`config.mk`:
```
export PLATFORM = ihp-sg13g2
export DESIGN_NAME = keypoint_uart_tx
export DESIGN_NICKNAME = d
export VERILOG_FILES = /design/src/rtl/keypoint_uart_tx.sv
export SDC_FILE = /design/constraint.sdc
export NUM_CORES = 1
export LEC_CHECK = 0
export BUFFER_PORTS_ARGS = -buffer_cell sg13g2_buf_2
export CORE_UTILIZATION = 55
export DETAILED_ROUTE_END_ITERATION = 10
export PLACE_DENSITY = 0.71
export SYNTH_ARGS = -nofsm -noshare
export SYNTH_HDL_FRONTEND = slang
export SYNTH_SLANG_ARGS = --single-unit
```
`constraint.sdc`:
```
create_clock -name clk -period 1.3 [get_ports clk]
set_input_delay 0.26 -clock clk [delete_from_list [all_inputs] [get_ports clk]]
set_output_delay 0.26 -clock clk [all_outputs]
set_load 0.03 [all_outputs]
```
`src/rtl/keypoint_uart_tx.sv`:
```
// Byte FIFO feeding a UART transmitter for the keypoint result stream (8N1, or 8E1 with parity).
// Latency: byte pushed in cycle 0 is popped in cycle 1; the start bit appears on tx in cycle 2.
// Backpressure: none upstream; bytes arriving while the FIFO is full are dropped and overflow sticks high.
//
// Ports:
//   clk, rst          single rising-edge clock, synchronous active-high reset
//   in_valid, in_data byte stream from the keypoint detector (no ready)
//   tx                registered UART line, idle high
//   busy              registered: FIFO non-empty or frame in progress (one cycle lag)
//   fifo_full         FIFO holds FIFO_DEPTH entries
//   overflow          sticky drop flag, cleared only by rst
//   fifo_count        FIFO occupancy, 0..FIFO_DEPTH
//
// Build option: define KEYPOINT_TX_PARITY_EN to insert an even-parity bit after the data bits.

module keypoint_uart_tx #(
  parameter int CLKS_PER_BIT = 4,
  parameter int FIFO_DEPTH   = 16,
  parameter int ADDR_W       = 4
) (
  input  logic              clk,
  input  logic              rst,
  input  logic              in_valid,
  input  logic [7:0]        in_data,
  output logic              tx,
  output logic              busy,
  output logic              fifo_full,
  output logic              overflow,
  output logic [ADDR_W:0]   fifo_count
);

  // Baud counter only needs to reach CLKS_PER_BIT-1, independent of FIFO sizing.
  localparam int                BAUD_W    = (CLKS_PER_BIT > 2) ? $clog2(CLKS_PER_BIT) : 1;
  localparam logic [BAUD_W-1:0] BAUD_LAST = BAUD_W'(CLKS_PER_BIT - 1);
  localparam logic [ADDR_W:0]   DEPTH_C   = (ADDR_W + 1)'(FIFO_DEPTH);

  typedef enum logic [2:0] {
    IDLE   = 3'd0,
    START  = 3'd1,
    DATA   = 3'd2,
`ifdef KEYPOINT_TX_PARITY_EN
    PARITY = 3'd3,
`endif
    STOP   = 3'd4
  } state_t;

  // ---------------------------------------------------------------------------
  // Byte FIFO
  // ---------------------------------------------------------------------------
  logic [7:0]        mem [FIFO_DEPTH];
  logic [ADDR_W-1:0] wr_ptr;
  logic [ADDR_W-1:0] rd_ptr;
  logic [ADDR_W:0]   count;
  logic              push;
  logic              pop;
  logic [7:0]        head;

  // Fullness is judged on the registered count, so a pop in the same cycle
  // does not rescue a byte arriving while full.
  assign push = in_valid && (count < DEPTH_C);
  assign head = mem[rd_ptr];

  always_ff @(posedge clk) begin
    if (push) begin
      mem[wr_ptr] <= in_data;
    end
  end

  always_ff @(posedge clk) begin
    if (rst) begin
      wr_ptr   <= '0;
      rd_ptr   <= '0;
      count    <= '0;
      overflow <= 1'b0;
    end else begin
      if (push) begin
        wr_ptr <= wr_ptr + 1'b1;
      end
      if (pop) begin
        rd_ptr <= rd_ptr + 1'b1;
      end
      case ({push, pop})
        2'b10:   count <= count + 1'b1;
        2'b01:   count <= count - 1'b1;
        default: count <= count;
      endcase
      if (in_valid && !push) begin
        overflow <= 1'b1;
      end
    end
  end

  assign fifo_count = count;
  assign fifo_full  = (count == DEPTH_C);

  // ---------------------------------------------------------------------------
  // Transmit FSM
  // ---------------------------------------------------------------------------
  state_t            state;
  state_t            state_n;
  logic [BAUD_W-1:0] baud_cnt;
  logic [BAUD_W-1:0] baud_n;
  logic [2:0]        bit_cnt;
  logic [2:0]        bit_n;
  logic [7:0]        shift;
  logic [7:0]        shift_n;
  logic              tx_q;
  logic              tx_n;
  logic              busy_q;
  logic              baud_done;
`ifdef KEYPOINT_TX_PARITY_EN
  logic              par_q;
  logic              par_n;
`endif

  assign baud_done = (baud_cnt == BAUD_LAST);

  always_comb begin
    state_n = state;
    baud_n  = baud_cnt;
    bit_n   = bit_cnt;
    shift_n = shift;
    pop     = 1'b0;
`ifdef KEYPOINT_TX_PARITY_EN
    par_n   = par_q;
`endif

    case (state)
      IDLE: begin
        if (count != '0) begin
          pop     = 1'b1;
          shift_n = head;
          bit_n   = '0;
          baud_n  = '0;
          state_n = START;
`ifdef KEYPOINT_TX_PARITY_EN
          // Captured at load because the shift register is drained by the parity slot.
          par_n   = ^head;
`endif
        end
      end

      START: begin
        if (baud_done) begin
          baud_n  = '0;
          state_n = DATA;
        end else begin
          baud_n = baud_cnt + 1'b1;
        end
      end

      DATA: begin
        if (baud_done) begin
          baud_n = '0;
          if (bit_cnt == 3'd7) begin
`ifdef KEYPOINT_TX_PARITY_EN
            state_n = PARITY;
`else
            state_n = STOP;
`endif
          end else begin
            bit_n   = bit_cnt + 1'b1;
            shift_n = {1'b0, shift[7:1]};
          end
        end else begin
          baud_n = baud_cnt + 1'b1;
        end
      end

`ifdef KEYPOINT_TX_PARITY_EN
      PARITY: begin
        if (baud_done) begin
          baud_n  = '0;
          state_n = STOP;
        end else begin
          baud_n = baud_cnt + 1'b1;
        end
      end
`endif

      STOP: begin
        if (baud_done) begin
          baud_n  = '0;
          state_n = IDLE;
        end else begin
          baud_n = baud_cnt + 1'b1;
        end
      end

      default: begin
        state_n = IDLE;
        baud_n  = '0;
      end
    endcase

    // Line level is decided from the state being entered, then registered,
    // so tx changes exactly at the state boundary and never glitches.
    case (state_n)
      START:   tx_n = 1'b0;
      DATA:    tx_n = shift_n[0];
`ifdef KEYPOINT_TX_PARITY_EN
      PARITY:  tx_n = par_n;
`endif
      default: tx_n = 1'b1;
    endcase
  end

  always_ff @(posedge clk) begin
    if (rst) begin
      state    <= IDLE;
      baud_cnt <= '0;
      bit_cnt  <= '0;
      shift    <= '0;
      tx_q     <= 1'b1;
      busy_q   <= 1'b0;
`ifdef KEYPOINT_TX_PARITY_EN
      par_q    <= 1'b0;
`endif
    end else begin
      state    <= state_n;
      baud_cnt <= baud_n;
      bit_cnt  <= bit_n;
      shift    <= shift_n;
      tx_q     <= tx_n;
      busy_q   <= (state != IDLE) || (count != '0);
`ifdef KEYPOINT_TX_PARITY_EN
      par_q    <= par_n;
`endif
    end
  end

  assign tx   = tx_q;
  assign busy = busy_q;

endmodule

```
* Yosys cells after proc, flatten, opt, wreduce, memory -nomap -nowiden
Memories as Yosys holds them, arrays and structs flattened. A register that Yosys moved wholly into a read port is not among the register bits.
Cells that the tools add are included.
** Operators by class
- $add $sub $neg :: 6
- Order comparisons :: 1
- Equal/unequal tests :: 13
- Muxes and demuxes :: 25
- Reduce and logical (&&, ||, !) cells :: 11
** Operator list (count)
- $mux 3 :: 8
- $mux 8 :: 3
- $pmux 8 s2 :: 1
- $pmux 3 s4 :: 1
- $pmux 5 s2 :: 1
- $add 4x1->4 const B :: 2
- $mux 4 :: 2
- $eq 3x1->1 const B :: 2
- $eq 3x2->1 const B :: 2
- $eq 3x3->1 const B :: 2
- $ne 2x2->1 const B :: 3
- $pmux 3 s2 :: 1
- $add 5x1->5 const B :: 1
- $eq 5x5->1 const B :: 1
- $lt 5x5->1 const B :: 1
- $reduce_bool 5->1 :: 1
- $sub 5x1->5 const B :: 1
- $eq 2x2->1 const B :: 2
- $mux 1 :: 4
- $mux 2 :: 2
- $pmux 2 s2 :: 1
- $reduce_and 4->1 :: 1
- $reduce_bool 2->1 :: 2
- $add 3x1->3 const B :: 1
- other kinds (9) :: 10
** Storage, ports and cells
- Flip-flop bits (word level) :: 32
- Bits in writable memories :: 128
- Output and inout bits :: 9
- Word-level logic and storage cells :: 68
- Memories :: 1
** Memory list
- mem :: depth 16, width 8, read ports 1, clocked after memory_dff 1, write ports 1, RTL line 50 : logic [7:0] mem [FIFO_DEPTH];

* Depth between registers and ports, before layout
- Depth in word-level cells :: 6
- Mapped depth :: 8
- Gate-level depth less buffers :: 5

* Worst setup path after synthesis
OpenSTA, ideal clock, no wires.
- Kind :: register to register
- From :: register count[0] (netlist: fifo_count[0])
- To :: register count[2] (netlist: fifo_count[2])
- Setup time :: 0.122 ns
- Arrival time :: 1.061 ns
- Slack :: 0.117 ns
- Cell stages (with the launch flop) :: 8
- Buffers on the path :: 2
- Clock period less this slack :: 1.183 ns
- Cell sequence :: dfrbpq_1 -> buf_16 -> nor4_2 -> a21o_1 -> buf_4 -> nor4_1 -> a21oi_1 -> mux2_1
** On the way
- Cells in the longest elaborated chain, start to end :: 5
- Elaborated cells on any way between the ends :: 11
- Classes of those cells :: 2 x add/sub; 1 x order compare; 2 x eq/ne; 3 x mux; 3 x reduce/logical
** Ends and longest elaborated chain
- from (decl) :: RTL line 53 : logic [ADDR_W:0] count;
- from (signal assigned) :: RTL line 83 : 2'b10: count <= count + 1'b1;
- from (signal assigned) :: RTL line 84 : 2'b01: count <= count - 1'b1;
- from (signal assigned) :: RTL line 85 : default: count <= count;
- parallel branches: the longest is 5 deep, another holds $lt 5x5->1
Parallel ways; which one is timed is not known.
A chain may end at the register's enable or synchronous reset.

* Worst setup path in the final report
- From :: register count[2] (netlist: fifo_count[2])
- To :: output fifo_full
** On the way
- Cells in the longest elaborated chain, start to end :: 1
** Ends and longest elaborated chain
- $eq 5x5->1 :: RTL line 94 : assign fifo_full = (count == DEPTH_C);
- to (decl) :: RTL line 27 : output logic fifo_full,
Every way passes these cells.

==> flow_summary_export.csv <==
group,metric,value,unit
global_route,grt_max_degree,17,
sta,fmax,780,MHz
floorplanning,coreArea,24700,um^2
place,place_hpwl,17400,um
setup_path,cp_max_fo,7,
sta,finalSetupTns,0,ps
synth,syn_area,14100,um^2
cells_and_area,final_common_cell,"tiehi",
floorplanning,io_pins,20,
cts,cts_made_buffers,49,
floorplanning,die_y,195,um
synth,synth_warnings,1,
global_route,grtUsagemetal4,0.462,%
cells_and_area,final_cell_mix,"tiehi, dfrbpq_1, mux2_1",
cts,cts.path.max_buffers,3,
routing,num_vias,4914,
sta,fin_ws,18.4,ps
global_route,use_metal3,13.1,%
sta,max-slew-margin-rel,91.2,%
place,routabilityCongestion,0.492,
cts,insertion_delay,370,ps
cells_and_area,diodes,0,
cells_and_area,seqCellArea,8040,um^2
setup_path,slowest_delay,200,ps
routing,drc,0,
sta,drv_slew,0,
setup_path,end_kind,"output port",
cells_and_area,multi_input_area,5300,um^2
global_route,gr-usage-metal2,21.1,%
cts,htreeDepth,5,
cts,clkSinkCount,164,
cells_and_area,fillers,1046,
place,postPlaceCellArea,15600,um^2
floorplanning,die_x,195,um
routing,via_per_inst,5.93,
synth,seq_area_frac_synth,57.1,%
routing,wl_per_cell,28.9,um
setup_path,cp.arrival,1020,ps
outcome,outcome,"finished with violations",
floorplanning,dieArea,38000,um^2
global_route,grt_use_total,8.45,%
setup_path,path_cells,"buf_8 > or4_1 > nor2_2 > buf_8",
cells_and_area,drive_gt1_share,15.4,%
global_route,grt_pass1_wl,36800,um
place,place_ws,-166,ps
min_path,hold_path_class,"in2reg",
global_route,grt_pass1_vias,5257,
routing,wirelength,23900,um
setup_path,worstSetupStartpointType,"register",
sta,skew,8.26,ps
sta,period_minus_slack,1280,ps
synth,syn_inst,567,
power,ir_worst_vdd,7820,uV
global_route,grt-ovfl-total,0,
cts,cts-root-buf,"buf_8",
cts,path_clk_slew,30,ps
global_route,antenna_found_initial,0,
sta,drv_fanout,1,
cells_and_area,fin_nets,838,
sta,worstMarginPinSlew,220,ps
floorplanning,num_rows,41,
routing,drtAntennaViolNets,0,
routing,drtIter0Drc,214,
synth,ys_ff_latch,164,
cells_and_area,design_area,17300,um^2
setup_path,cp_data_required_time,1040,ps
global_route,grt_busiest_layer,"Metal2",
synth,postSynthAreaPerCell,24.8,um^2
sta,fin_crit_sh,98.6,%
setup_path,cpMostUsedCell,"buf_8",
cts,cts_tree,"built",
setup_path,path_class,"reg2out",
floorplanning,tap_cells,0,
outcome,violations,"max-fanout violations",
power,leakage,594,nW
sta,rsz0062_at_grt,"yes",
synth,ys_types,36,
routing,drtPass1Iterations,4,
power,power.density,898,nW/um^2
place,io_buffers,19,
setup_path,slowest_stage,"or4_1",
sta,finalHoldViolations,0,
run,maxCapViolations,0,
floorplanning,initial_utilization,57.0,%
cells_and_area,syn_to_final_growth,23.0,%
sta,setup_viol,0,
cts,hold_buffers,0,
worst max-delay path, delay by kind of cell (launching register included):
family	cells	cell delay [ps]
buffers and inverters	2	180
AND/OR/NAND/NOR	2	280
flip-flops	1	190
timing repair:
| action | in CTS | in global routing |
|---|---|---|
| gates resized for setup | 16 | 6 |
| setup buffers | 3 | 6 |
| endpoints found under the setup margin | 6 | 44 |
| pin swaps | 2 | 5 |
synthesized netlist by cell type, drive strengths merged:
cell	instances	area share, %
a21o	5	0.45
a21oi	24	1.6
a221oi	2	0.21
a22oi	17	1.3
and2	5	0.32
and3	2	0.18
and4	1	0.10
buf	60	5.1
dfrbpq	164	57
inv	10	0.39
mux2	134	17
mux4	32	8.7
nand2	10	0.54
nand2b	3	0.19
nand3	7	0.45
nand3b	2	0.18
nand4	2	0.15
nor2	39	2.1
nor2b	11	0.71
nor3	13	0.84
nor4	7	0.70
o21ai	5	0.32
or3	1	0.090
or4	1	0.10
tiehi	1	0.052
xnor2	5	0.52
xor2	4	0.41
stage by stage:
stage | util [%] | power [mW] | hold WS, ps | instances
after floorplan | - | 9.74 | 281 | 730
after global placement | 63.2 | 10.1 | 273 | 768
after detailed placement | 63.2 | 10.2 | 302 | 768
after CTS | 69.7 | 15.6 | 30.4 | 823
after global routing | 70.1 | 16.0 | 32.3 | 829
final | 70.1 | 15.6 | 56.0 | 829
final timing paths:
kind                 startpoint             to  slack [ps]  cells past startpoint
setup / recovery  fifo_count[2]      fifo_full          20                      4
hold / removal              rst  fifo_count[4]          60                      2
setup reg to reg  fifo_count[4]      mem[4][5]          70                      6
hold reg to reg        overflow       overflow         310                      2
per-layer routing:
metal / wire (um) / vias up
Metal5: 0 / -
Metal4: 639 / 0
Metal3: 10300 / 98
Metal2: 13000 / 2256
Metal1: - / 2560
logic make-up (layout without fill, tap and decap cells):
kind of cell	after synthesis	after routing	synth area share, %
compound gates	53	53	3.87
xor+xnor	9	9	0.928
buf+inv	70	169	5.49
flops	164	164	57.1
mux	166	166	26.0
other cells	1	164	0.0516
simple gates	104	104	6.62
registers in the layout, summed over array words and instances, names as in the netlist, 2 cells and up, named ones only:
register,cells
baud_cnt,2
mem,128
shift,8
fifo_count,5
rd_ptr,4
state,3
wr_ptr,4
bit_cnt,3
cell type report:
cell class              count  area share [%]
clock buffers              49            8.68
clock inverters             4           0.126
inverters                  10           0.314
multi-input cells         332            30.6
flip-flops and latches    164            46.4
tie cells                 164            6.87
repair buffers            106            7.01
power breakdown:
group	internal, mW	switching, mW
clock	3.66	1.63
combinational	1.26	1.12
sequential	7.63	0.250
Power figures use the tool's default switching activity.
